[config.mk]
export PLATFORM = asap7
export DESIGN_NAME = mem_initiator
export DESIGN_NICKNAME = d
export VERILOG_FILES = /design/src/rtl/mem_if_pkg.sv /design/src/rtl/mem_byte_steer.sv /design/src/rtl/mem_initiator.sv
export SDC_FILE = /design/constraint.sdc
export NUM_CORES = 1
export LEC_CHECK = 0
export BUFFER_PORTS_ARGS = -buffer_cell BUFx2_ASAP7_75t_R
export CORE_ASPECT_RATIO = 0.7
export CORE_MARGIN = 1
export CORE_UTILIZATION = 35
export CORNER = TC
export CTS_BUF_LIST = BUFx2_ASAP7_75t_R
export DETAILED_ROUTE_END_ITERATION = 10
export GPL_ROUTABILITY_DRIVEN = 0
export PLACE_DENSITY_LB_ADDON = 0.2
export SLEW_MARGIN = 20
export SYNTH_ARGS = -nofsm -noshare
export SYNTH_HDL_FRONTEND = slang
export SYNTH_HIERARCHICAL = 1
export SYNTH_MINIMUM_KEEP_SIZE = 0
export SYNTH_SLANG_ARGS = --single-unit
[constraint.sdc]
# times in ps, capacitances in fF
create_clock -name clk -period 460 [get_ports clk]
set_input_delay 92 -clock clk [delete_from_list [all_inputs] [get_ports clk]]
set_output_delay 92 -clock clk [all_outputs]
set_load 1 [all_outputs]
[src/rtl/mem_if_pkg.sv]
// Shared types for the CPU-side memory initiator: FSM states and byte-enable codes.
package mem_if_pkg;

  typedef enum logic [1:0] {
    IDLE = 2'd0,
    BUSY = 2'd1,
    DONE = 2'd2
  } state_e;

  localparam logic [1:0] BE_WORD = 2'b11;
  localparam logic [1:0] BE_LO   = 2'b01;
  localparam logic [1:0] BE_HI   = 2'b10;

  // Byte enable for an access of the given width at the given lane (address bit 0).
  function automatic logic [1:0] lane_be(input logic is_byte, input logic lane);
    if (!is_byte) return BE_WORD;
    return lane ? BE_HI : BE_LO;
  endfunction

endpackage

[src/rtl/mem_byte_steer.sv]
// Combinational byte-lane steering: request -> memory lanes, memory read word -> load result.
import mem_if_pkg::*;

module mem_byte_steer (
  input  logic        req_write_i,
  input  logic        req_byte_i,
  input  logic [15:0] req_addr_i,
  input  logic [15:0] req_wdata_i,
  input  logic        lat_byte_i,
  input  logic        lat_lane_i,
  input  logic [15:0] mem_rdata_i,
  output logic [15:0] mem_address_o,
  output logic [1:0]  mem_be_o,
  output logic [15:0] mem_wdata_o,
  output logic [15:0] rdata_o
);

  // NOTE: every output gets a default first so no path leaves it unassigned (no latch).
  always_comb begin
    mem_address_o = {req_addr_i[15:1], 1'b0};
    mem_be_o      = lane_be(req_byte_i, req_addr_i[0]);
    mem_wdata_o   = '0;
    if (req_write_i) begin
      mem_wdata_o = req_byte_i ? {req_wdata_i[7:0], req_wdata_i[7:0]} : req_wdata_i;
    end
  end

  // Load result uses the lane latched at accept time, not the live request inputs.
  always_comb begin
    rdata_o = mem_rdata_i;
    if (lat_byte_i) begin
      rdata_o = {8'h00, lat_lane_i ? mem_rdata_i[15:8] : mem_rdata_i[7:0]};
    end
  end

endmodule

[src/rtl/mem_initiator.sv]
// Single-outstanding load/store initiator for the 16-bit read/write/resp memory interface,
// with byte-lane steering and a saturating timeout that aborts hung accesses.
import mem_if_pkg::*;

module mem_initiator #(
  parameter int TIMEOUT_CYCLES = 4095
) (
  input  logic        clk,
  input  logic        rst,
  input  logic        req_read,
  input  logic        req_write,
  input  logic        req_byte,
  input  logic [15:0] req_addr,
  input  logic [15:0] req_wdata,
  output logic        req_ready,
  output logic        done,
  output logic        err,
  output logic [15:0] rdata_out,
  output logic        mem_read,
  output logic        mem_write,
  output logic [1:0]  mem_byte_enable,
  output logic [15:0] mem_address,
  output logic [15:0] mem_wdata,
  input  logic        mem_resp,
  input  logic [15:0] mem_rdata
);

  localparam bit             TIMEOUT_EN = (TIMEOUT_CYCLES > 0);
  localparam int             CW         = TIMEOUT_EN ? $clog2(TIMEOUT_CYCLES + 1) : 1;
  localparam logic [CW-1:0]  CNT_LAST   = CW'(TIMEOUT_EN ? TIMEOUT_CYCLES - 1 : 0);
  localparam logic [CW-1:0]  CNT_MAX    = {CW{1'b1}};

  state_e        state_q;
  logic [CW-1:0] cnt_q;
  logic          req_ready_q, done_q, err_q;
  logic [15:0]   rdata_q;
  logic          mem_read_q, mem_write_q;
  logic [1:0]    mem_be_q;
  logic [15:0]   mem_address_q, mem_wdata_q;
  logic          lat_byte_q, lat_lane_q;

  logic [15:0]   steer_address_d, steer_wdata_d, steer_rdata_d;
  logic [1:0]    steer_be_d;

  mem_byte_steer u_steer (
    .req_write_i   (req_write),
    .req_byte_i    (req_byte),
    .req_addr_i    (req_addr),
    .req_wdata_i   (req_wdata),
    .lat_byte_i    (lat_byte_q),
    .lat_lane_i    (lat_lane_q),
    .mem_rdata_i   (mem_rdata),
    .mem_address_o (steer_address_d),
    .mem_be_o      (steer_be_d),
    .mem_wdata_o   (steer_wdata_d),
    .rdata_o       (steer_rdata_d)
  );

  // NOTE: sequential state uses non-blocking assignments so all registers update together.
  always_ff @(posedge clk or posedge rst) begin
    if (rst) begin
      state_q       <= IDLE;
      cnt_q         <= '0;
      req_ready_q   <= 1'b1;
      done_q        <= 1'b0;
      err_q         <= 1'b0;
      rdata_q       <= '0;
      mem_read_q    <= 1'b0;
      mem_write_q   <= 1'b0;
      mem_be_q      <= '0;
      mem_address_q <= '0;
      mem_wdata_q   <= '0;
      lat_byte_q    <= 1'b0;
      lat_lane_q    <= 1'b0;
    end else begin
      done_q <= 1'b0;
      err_q  <= 1'b0;
      case (state_q)
        IDLE: begin
          if (req_read || req_write) begin
            mem_write_q   <= req_write;
            mem_read_q    <= !req_write;
            mem_address_q <= steer_address_d;
            mem_be_q      <= steer_be_d;
            mem_wdata_q   <= steer_wdata_d;
            lat_byte_q    <= req_byte;
            lat_lane_q    <= req_addr[0];
            cnt_q         <= '0;
            req_ready_q   <= 1'b0;
            state_q       <= BUSY;
          end
        end
        BUSY: begin
          // Strobes drop on the resp edge itself; the memory would otherwise restart.
          if (mem_resp) begin
            mem_read_q  <= 1'b0;
            mem_write_q <= 1'b0;
            if (mem_read_q) rdata_q <= steer_rdata_d;
            done_q      <= 1'b1;
            state_q     <= DONE;
          end else if (TIMEOUT_EN && cnt_q == CNT_LAST) begin
            mem_read_q  <= 1'b0;
            mem_write_q <= 1'b0;
            done_q      <= 1'b1;
            err_q       <= 1'b1;
            state_q     <= DONE;
          end else if (cnt_q != CNT_MAX) begin
            cnt_q <= cnt_q + CW'(1);
          end
        end
        DONE: begin
          req_ready_q <= 1'b1;
          state_q     <= IDLE;
        end
        default: begin
          req_ready_q <= 1'b1;
          state_q     <= IDLE;
        end
      endcase
    end
  end

  assign req_ready       = req_ready_q;
  assign done            = done_q;
  assign err             = err_q;
  assign rdata_out       = rdata_q;
  assign mem_read        = mem_read_q;
  assign mem_write       = mem_write_q;
  assign mem_byte_enable = mem_be_q;
  assign mem_address     = mem_address_q;
  assign mem_wdata       = mem_wdata_q;

endmodule
==> results of run 1 <==
logic make-up after synthesis:
| family | count (synthesis) | synth area share |
|---|---|---|
| compound gates | 94 | 0.178 |
| buf+inv | 107 | 0.109 |
| flops | 71 | 0.481 |
| other cells | 2 | 0.00156 |
| simple gates | 134 | 0.231 |
per-layer routing:
layer / up-vias / GRT usage
M1: 1518 / -
M2: 2175 / 0.164
M3: 236 / 0.118
M4: 49 / 0.0366
M5: 0 / 0.0170
M6: 0 / 0
M7: - / 0
through the flow:
step | utilization | std cells | hold WS [ps]
after floorplan | - | 478 | 55.5
after global placement | 0.432 | 634 | 59.5
after detailed placement | 0.432 | 634 | 59.3
after CTS | 0.440 | 650 | 41.9
after global routing | 0.440 | 650 | 39.3
final | 0.440 | 650 | 45.4
critical path: cells and delay by family, from the launching register on:
kind	cells	cell delay, ps
AO/OA/AOI/OAI	3	128
flip-flops	1	88
AND/OR/NAND/NOR	2	110
synthesized netlist by cell type (all sizes together):
library cell,count
OR5,2
TIEHI,1
AND2,35
OR4,6
NAND2,26
OR3,8
AO32,2
AO31,1
DFFASRHQN,71
AOI21,5
BUF,35
NOR2,5
OAI22,6
AO21,19
OAI21,2
OR2,39
INV,72
AND3,13
OA21,53
TIELO,1
OA211,6
registers in the layout, indices dropped and copies added (netlist names):
name,count
state_q,2
done,1
mem_read,1
lat_byte_q,1
mem_address,16
rdata_out,16
cnt_q,12
err,1
lat_lane_q,1
mem_byte_enable,2
mem_write,1
req_ready,1
mem_wdata,16
power by group through the flow:
stage / registers (W) / clock network, W / logic [W]
2_1_floorplan: 0.000328 / 0 / 0.000351
3_3_place_gp: 0.000332 / 0 / 0.000455
3_5_place_dp: 0.000332 / 0 / 0.000458
4_1_cts: 0.000326 / 0.0000981 / 0.000460
5_1_grt: 0.000329 / 0.000104 / 0.000483
6_report: 0.000325 / 0.0000950 / 0.000454
worst paths after layout:
check	endpoint	cells after the start
worst min-delay path	err	3
worst max-delay path	cnt_q[7]	5
max in group asynchronous	lat_lane_q	3
worst min register to register	cnt_q[11]	1
min in group asynchronous	mem_address[10]	2
worst max register to register	cnt_q[7]	5
layout make-up:
type                            instances  area (sq um)
Timing Repair Buffer                  115          8.49
Inverter                               72          3.22
Tie cell                               72          3.15
Fill cell                             834          86.5
Multi-Input combinational cell        228          22.9
Clock buffer                           10         0.729
Tap cell                               76          2.22
Clock inverter                          6         0.452
Sequential cell                        71          26.9
==> run summary, run 1 <==
The area enclosed by the die boundary is 215 sq um, and the layout-stage area growth over the synthesis result is 21.5%. The buffer cell driving the clock tree root is BUFx2_ASAP7_75t_R. The relative slew slack was 0.446; the count of final max-slew check failures was 0. The startpoint identified for the worst hold timing path is mem_resp. The die height was 12.6 microns; the switching portion of total power was 0.367. Overall fraction of global-route tracks in use: 0.0677. The part of the power in registers was 0.372; the port buffer count was 108. For the clock group share of total power, the log shows 0.109. After layout, the minimum clock period comes to 349 ps. The signal on the critical path passes through OR4x1 > OR3x1 > AO21x1 > OA211x2 > OAI22x1. The sum of negative setup slack was 0 ps. The total area inside the core boundary comes to 155 sq um. After the last flow step, the layout net total stands at 623. The synthesized design contains 71 register bits. The total wire length was 1.18 mm; the average wire per cell in the routed design was 1.82 microns. The final critical-path setup slack is 111 ps, and the final clock period utilization by the worst path is 0.759. The placed instances occupy a cell area of 66.8 sq um. For this design, the sink count on the clock tree is 71. Synthesis handed over a netlist of 408 instances. Number of warning messages in the yosys log: 33. The logs give 133 microns for the routed wire length on M4 and 118 ps for the minimum setup slack after placement. Counting along the longest clock path gives a buffer depth of 2. Summing over every cut layer, the via total after detailed routing is 3978. The top cell types in the final layout, fill and taps aside, are BUFx2_ASAP7_75t_R (118), DFFASRHQNx1_ASAP7_75t_R (71), TIEHIx1_ASAP7_75t_R (71).

The total of cells resized after clock tree synthesis is 0, and the largest stage delay on the critical path is 88 ps. The run gives 2.86 GHz as the highest achievable clock rate. After synthesis, the mean cell area works out to 0.137 sq um. By area the synthesized netlist is led by DFFASRHQNx1_ASAP7_75t_R (48%), OA21x2_ASAP7_75t_R (9.7%), OR2x2_ASAP7_75t_R (6.1%), INVx1_ASAP7_75t_R (5.4%), AND2x4_ASAP7_75t_R (4.2%). After clock tree synthesis, the clock-pin slew on the worst setup and hold paths is 36 ps. The worst hold path belongs to the class primary input to flop.

On the critical path, the stage with the largest delay is an instance of DFFASRHQNx1_ASAP7_75t_R. Entering global routing, the biggest net connects 38 pins. Setup repair after global routing left no endpoint under its margin. Setup violations remaining at the end of the flow were counted as 0.

Number of placement rows: 38. After detailed routing, no signal wire sits above M5. The number of buffers inserted for hold repair after clock tree synthesis was 0; the total power of the final layout was 0.000874 W. The remaining design rule violation count was 0; the clock latency on the worst-skew pair was 65 ps.

The type of element launching the critical path was a flop. In this run, CTS created clock tree buffers numbering 9. The library cell used most frequently in the layout, excluding fill and tap cells, is BUFx2_ASAP7_75t_R. The total overflow left after global routing is 0.

For the worst setup path, the data arrival time is 394 ps. Hold violation total from the final report: 0. The tools report the maximum VDD drop as 3.30 mV. The tools report the origin of the worst setup path as cnt_q[1]. Post-route cell area: 68.0 sq um. 109 I/O pins were placed. Horizontal die dimension: 17.1 microns. The critical path required time was 504 ps. For this block, wires on M2 add up to 521 microns. Power spread over the standard cell area amounts to 12800 nW/um^2. The run finished with clean final reports. The first TritonRoute pass finished after 4 iterations.

The tool flagged a number of max-cap violations equal to 0. The number of antenna cells inserted is 0, and the number of H-tree branching levels is 3. The number of global-route vias before repair came out at 3831.

Area share of the largest cell type after synthesis: 0.481. Largest area contributor in the netlist: DFFASRHQNx1_ASAP7_75t_R. Cell area after synthesis: 56.0 sq um. The tools report the combinational share of power as 0.519.

The type of destination of the critical path was a flop. The run gives 111 ps as the register-to-register path setup slack. The number of vias per cell after detailed routing is 6.12, and the global-route wire length before repair is 1.89 mm. In this run the critical register-to-register path is launched from cnt_q[1].

The post-DP HPWL came out at 870 microns. The fraction of final layout cells with drive strength greater than 1 was 0.474; the initial detailed-routing violation count was 90. The highest fanout seen on the critical path was 11. In this run the post-CTS setup repair buffer count came out at 0. TritonCTS built the clock tree. Summed over all nets, the switching power comes to 0.000320 W. The logs give 0 for the residual antenna-violating net count after detailed routing and 0.481 for the sequential element share of the synthesized area. By startpoint and endpoint, the worst setup path is classified as flop to flop. The actual slew at the worst max-slew pin is 177 ps.

The internal portion of the total power is 0.000554 W. Clock skew on the completed layout was measured at 6.17 ps. The tools report the starting density of the core as 0.362. The tools report the leakage power summed over all cells as 46.0 nW. The synthesized netlist contains 30 unique library cells. Summed over all nets, wire length on M3 after detailed routing comes to 491 microns.
No activity file was read; power rests on OpenSTA's default activity.
==> run 2, diff against run 1 <==
==> constraint.sdc (replaced) <==
# times in ps, capacitances in fF
create_clock -name clk -period 295 [get_ports clk]
set_input_delay 59 -clock clk [delete_from_list [all_inputs] [get_ports clk]]
set_output_delay 59 -clock clk [all_outputs]
set_load 1 [all_outputs]
==> run summary, run 2 (synthesis results as in run 1) <==
The flow ran to the end, and the final reports show no timing, DRC or antenna violations. In this run the standard cell core region covers 155 sq um. In this run the power density over the cells is 19800 nW/um^2.

Setup repair after global routing could not meet its margin everywhere. In this run the deepest clock path goes through 2 buffers. The sum of negative setup slack is 0 ps, and the cell internal power dissipation is 0.000887 W.

Based on the critical path, the design can be clocked at up to 3.44 GHz. Among cell families on the critical path, the largest total delay comes from simple AND/OR/NAND/NOR gates. Number of buffers and inverters on the critical path: 1. The switching portion of total power was 0.362. Among the stages of the critical path, the cell type that occurs most often is OR4x1_ASAP7_75t_R.

The worst setup skew after layout was 6.10 ps. The largest stage delay on the critical path came out at 69 ps. Leaving out fill and tap cells, the most frequent cell in the layout is BUFx2_ASAP7_75t_R. The critical path required time came out at 343 ps.

The destination of the worst hold path is err. Startpoint of the most critical hold path: mem_resp. CTS placed an instance of BUFx2_ASAP7_75t_R at the clock tree root. The worst setup path is of the flop to flop kind. The library cells used most frequently in the layout, excluding fill and tap cells, are BUFx2_ASAP7_75t_R (120), DFFASRHQNx1_ASAP7_75t_R (71), TIEHIx1_ASAP7_75t_R (71).

The clock period could shrink to 291 ps. The analysis attributes to cell leakage a power of 49.9 nW. Global-route wire length before repair: 1.89 mm.

Along the worst hold path, the cell count comes to 3. The run gives 670 as the final instance count without filler cells. For the count of final max-slew check failures, the log shows 0.

The combinational share of power came out at 0.533. Setup violations remaining at the end of the flow were counted as 0. The standard cell area after detailed placement was 68.3 sq um. The number of vias per cell after detailed routing was 5.92. Data arrives at the worst endpoint at 338 ps. The first routing iteration left 78 violations.

Wire segments on M4 add up to 128 microns in the final route. The worst hold path belongs to the class primary input to flop. From synthesis to final layout, the design area changed by 25.1%.

The HPWL after detailed placement is 878 microns. Entering global routing, the biggest net connects 43 pins. Number of placed instances, taps included: 649.

Once layout is done, the placed cells without fillers occupy 70.0 sq um. Pin placement for this block handled 109 I/O pins. The tree built by TritonCTS fans out to 71 sinks. Relative slew slack: 0.699.

The critical path goes through OR4x1 > OR5x1 > AO21x2 > INVx3 > OR4x1 > AND3x1. Of all nets on the critical path, the largest fanout is 5. Number of placement rows: 38. The worst-path cell with the longest stage delay was DFFASRHQNx1_ASAP7_75t_R. The starting density of the core came out at 0.362.

After clock tree synthesis, the clock-pin slew on the worst setup and hold paths is 37 ps. The floorplan step defined a die boundary enclosing 215 sq um. TritonCTS built the clock tree. The hold violation total from the final report came out at 0. The fraction of final layout cells with drive strength greater than 1 is 0.493.

The tools report the number of global-route vias before repair as 3725. The clock group share of total power came out at 0.107. The horizontal die dimension was 17.1 microns; the clock latency on the worst-skew pair was 65 ps.

The total number of nets in the final design came out at 643. 0 antenna diodes ended up in the layout. The average wire per cell in the routed design came out at 1.74 microns. The detailed router put a total of 519 microns of wire on M2. The final clock period utilization by the worst path works out to 0.986. The part of the power in registers is 0.360.

For the pin with the worst max-slew slack, the measured transition is 96.3 ps. Remaining global-route overflow: 0. IR analysis of the VDD net gives a maximum drop of 5.46 mV.

Clock tree synthesis inserted a total of 9 buffers. The tools report the net switching power of the design as 0.000503 W. The reg-to-reg startpoint was cnt_q[6]. STA classifies the critical path startpoint as a flop.

The setup check on the worst reg-to-reg path leaves a slack of 4 ps. The count of cells along the worst register-to-register path came out at 6. Wires add up to 1.17 mm.

The port buffer count was 108. The tools report the reg-to-reg endpoint as cnt_q[10]. The residual antenna-violating net count after detailed routing was 0.

STA classifies the critical path endpoint as a flop. The remaining design rule violation count came out at 0. The die height was 12.6 microns; the overall fraction of global-route tracks in use was 0.0672. Across the run, the number of max-cap violations was 0.

The first detailed-routing pass ran for 4 iterations. The routed length on M3 is 480 microns. CTS built an H-tree with a depth of 3. The total number of vias came out at 3969.
-- run 2: metrics by stage --
stage	utilization	setup slack, ps	total power (W)	hold slack (ps)
after global routing	0.453	-4.11	0.00145	3.19
after floorplan	-	-23.0	0.00106	55.4
after CTS	0.452	2.58	0.00140	6.03
after detailed placement	0.442	2.22	0.00125	59.4
after global placement	0.442	7.24	0.00125	58.0
final	0.453	4.14	0.00139	10.6
-- run 2: power groups by stage --
stage | sequential [W] | clock [W] | combinational [W]
floorplan | 0.000510 | 0 | 0.000548
global route | 0.000506 | 0.000163 | 0.000785
CTS | 0.000501 | 0.000154 | 0.000746
global placement | 0.000510 | 0 | 0.000736
detailed placement | 0.000511 | 0 | 0.000739
finish | 0.000500 | 0.000149 | 0.000741
-- run 2: layer usage --
| metal | global-route usage | vias to the layer above | part of all wire |
|---|---|---|---|
| M6 | 0 | 0 | 0 |
| M2 | 0.169 | 2123 | 0.44 |
| M5 | 0.0193 | 0 | 0.035 |
| M4 | 0.0362 | 47 | 0.11 |
| M1 | - | 1560 | - |
| M7 | 0 | - | 0 |
| M3 | 0.110 | 239 | 0.41 |
-- run 2: tightest hold or removal path: stages --
cell,delay [ps]
BUFx2_ASAP7_75t_R,14
OR3x1_ASAP7_75t_R,16
INVx1_ASAP7_75t_R,8
-- run 2: cell type report --
class | count | area [sq um]
repair buffers | 134 | 10.3
multi-input cells | 229 | 23.0
fillers | 839 | 84.6
flip-flops and latches | 71 | 26.9
clock buffers | 11 | 0.802
clock inverters | 5 | 0.408
well taps | 76 | 2.22
inverters | 72 | 3.25
tie cells | 72 | 3.15
-- run 2: worst max path at each step --
stage	start	to	slack (ps)	depth (start not counted)
after floorplan	cnt_q[4]	cnt_q[7]	-23	6
after global placement	cnt_q[10]	cnt_q[10]	7	6
after detailed placement	cnt_q[10]	cnt_q[10]	2	6
after CTS	cnt_q[6]	cnt_q[10]	3	6
after global routing	cnt_q[6]	cnt_q[10]	-4	6
final	cnt_q[6]	cnt_q[10]	4	6
-- run 2: what timing repair did --
item,in CTS,in global routing
hold buffers,1,0
cloned,1,0
setup buffers,1,2
setup endpoints to repair,1,2
hold endpoints to repair,9,0
pin swaps,2,8
resized for setup,0,3
==> run 3, diff against run 2 <==
--- a/config.mk
+++ b/config.mk
@@ -13,6 +13,7 @@
 export CTS_BUF_LIST = BUFx2_ASAP7_75t_R
 export DETAILED_ROUTE_END_ITERATION = 10
 export GPL_ROUTABILITY_DRIVEN = 0
+export MAX_ROUTING_LAYER = M5
 export PLACE_DENSITY_LB_ADDON = 0.2
 export SLEW_MARGIN = 20
 export SYNTH_ARGS = -nofsm -noshare
==> run summary, run 3 (synthesis results as in run 1) <==
The run finished, with violations left. The checks that failed: negative setup slack. The tools report the global-route M3 utilization as 0.113. The count of buffers added on input and output ports is 108. The logs give 343 ps for the arrival time at the worst endpoint and 66 ps for the clock latency on the worst-skew pair. In this run the cell area measured after placement is 68.3 sq um. The worst path needs 296 ps of the cycle, external delays included. Once detail routing completed, the nets flagged for antenna violations numbered 0. Global routing finished with a remaining overflow of 0. Type of element launching the critical path: a flop. Critical path required time: 342 ps.

Across the run, the number of max-cap violations was 0. Pin placement for this block handled 109 I/O pins. Setup repair after global routing could not meet its margin everywhere. The total number of nets in the final design came out at 641.

TritonCTS built the clock tree. The largest single stage delay on the critical path is 69 ps. The relative slew slack was 0.701. By startpoint and endpoint, the worst setup path is classified as flop to flop. M2 is the most crowded layer.

The global-route M2 utilization is 0.169, and the final instance count without filler cells is 668. The signal on the critical path passes through OR4x1 > OR5x1 > AO21x2 > INVx3 > OR4x1 > AND3x1. In the final layout, the multi-input gates occupy 23.0 sq um.

The clock slew seen by the registers of the worst setup and hold paths was 39 ps; the initial detailed-routing violation count was 87. Detailed routing inserted a total of 3992 vias. The starting density of the core came out at 0.362.

For the number of placement rows, the log shows 38. The worst setup skew after layout is 6.69 ps, and the post-route cell area is 69.8 sq um. Number of sinks handled by clock tree synthesis: 71. The number of buffers on the longest clock path came out at 2. Dividing the detail-routed wire length by the instance count gives 1.75 microns. In the final layout, flip-flops and latches occupy 26.9 sq um. The final critical-path setup slack came out at -0.979 ps.

Across all register-to-register paths, the minimum setup slack is -1 ps. The share of the core filled with cells was 0.452. TritonCTS created 9 clock buffers. Summing internal, switching and leakage power gives 0.00139 W. After filler insertion, the fill cell instance count of the layout stands at 863. The total wire length is 1.17 mm, and the highest fanout seen on the critical path is 6. The overall fraction of global-route tracks in use came out at 0.0873. The run gives 0 as the count of final max-slew check failures. The library cell used most frequently in the layout, excluding fill and tap cells, is BUFx2_ASAP7_75t_R. The min-delay analysis places its worst path in the category primary input to flop. The fraction of M4 tracks used by global routing came out at 0.0330. The number of placed instances, taps included came out at 649. The worst setup path is captured at a flop. The clock tree synthesis step divided the H-tree into 3 levels. The core region is 155 sq um. Cell seen most often among critical-path stages: OR4x1_ASAP7_75t_R. The tools report the area enclosed by the die boundary as 215 sq um. Before antenna repair, the detailed router went through 2 iterations. The final clock period utilization by the worst path was 1.00; the horizontal die dimension was 17.1 microns.

The die height is 12.6 microns, and the post-DP HPWL is 874 microns. The actual slew at the worst max-slew pin is 95.6 ps. The layout-stage area growth over the synthesis result is 24.7%, and the number of vias per cell after detailed routing is 5.98. The first global-routing pass estimated 1.89 mm of wire. Leaving out fill and tap cells, the most frequent cells in the layout are BUFx2_ASAP7_75t_R (120), DFFASRHQNx1_ASAP7_75t_R (71), TIEHIx1_ASAP7_75t_R (71). For this run, the top clock speed supported by timing is 3.38 GHz.

After detailed routing, the number of remaining DRC violations is 0. The hold violation total from the final report came out at 0. In the final timing run, aggregate negative setup slack is -1.31 ps. The final setup violation count came out at 2. The logs give 43 for the pin count of the biggest net entering global routing and 3727 for the number of global-route vias before repair. 0 antenna diodes ended up in the layout.

IR analysis of the VDD net gives a maximum drop of 4.82 mV. In this run the static leakage power is 49.5 nW. For this design the ratio of total power to cell area is 19900 nW/um^2.

The fraction of final layout cells with drive strength greater than 1 works out to 0.490. The worst-path cell with the longest stage delay is DFFASRHQNx1_ASAP7_75t_R. The cell sitting at the root of the clock tree is a BUFx2_ASAP7_75t_R.
[run 3: metrics by stage]
| stage | setup slack [ps] | hold WS, ps |
|---|---|---|
| after floorplan | -23.0 | 55.4 |
| after global placement | 7.21 | 58.1 |
| after detailed placement | 1.34 | 58.4 |
| after CTS | 2.05 | 5.41 |
| after global routing | -7.23 | 1.46 |
| final | -0.979 | 7.66 |
[run 3: path summary, 6_finish.rpt]
path | from | end | depth (start not counted)
hold / removal | mem_resp | err | 3
setup / recovery | cnt_q[6] | cnt_q[10] | 6
max in group asynchronous | rst | mem_address[0] | 4
setup reg to reg | cnt_q[6] | cnt_q[10] | 6
min in group asynchronous | rst | cnt_q[8] | 3
hold reg to reg | cnt_q[11] | cnt_q[11] | 1
[run 3: layout make-up]
| class | count | area share |
|---|---|---|
| Sequential cell | 71 | 0.385 |
| Multi-Input combinational cell | 229 | 0.329 |
| Timing Repair Buffer | 132 | 0.145 |
| Inverter | 72 | 0.0464 |
| Tie cell | 72 | 0.0451 |
| Tap cell | 76 | 0.0317 |
| Clock buffer | 11 | 0.0115 |
| Clock inverter | 5 | 0.00585 |
[run 3: repair_timing]
| item | 4_1_cts | 5_1_grt |
|---|---|---|
| hold buffers | 1 | 0 |
| setup endpoints to repair | 2 | 3 |
| endpoints found under the hold margin | 9 | 0 |
| cloned | 1 | 0 |
| gates resized for setup | 0 | 2 |
| setup buffers | 1 | 0 |
| pin swaps | 2 | 6 |
[run 3: worst max-delay path, delay by kind of cell, from the launching register on]
family          cells  cell delay, ps
flops               1              69
compound gates      1              37
simple gates        4             154
buf+inv             1              16
[run 3: power by group]
group	internal, W	switching (W)	total (W)
registers	0.000447	0.0000524	0.000499
logic	0.000393	0.000345	0.000739
clock network	0.0000450	0.000105	0.000150
total	0.000885	0.000502	0.00139
[run 3: layer usage]
layer	routed length, microns	up-vias
M1	-	1556
M2	537	2151
M3	486	234
M4	113	51
M5	34	0
M6	0	0
M7	0	-
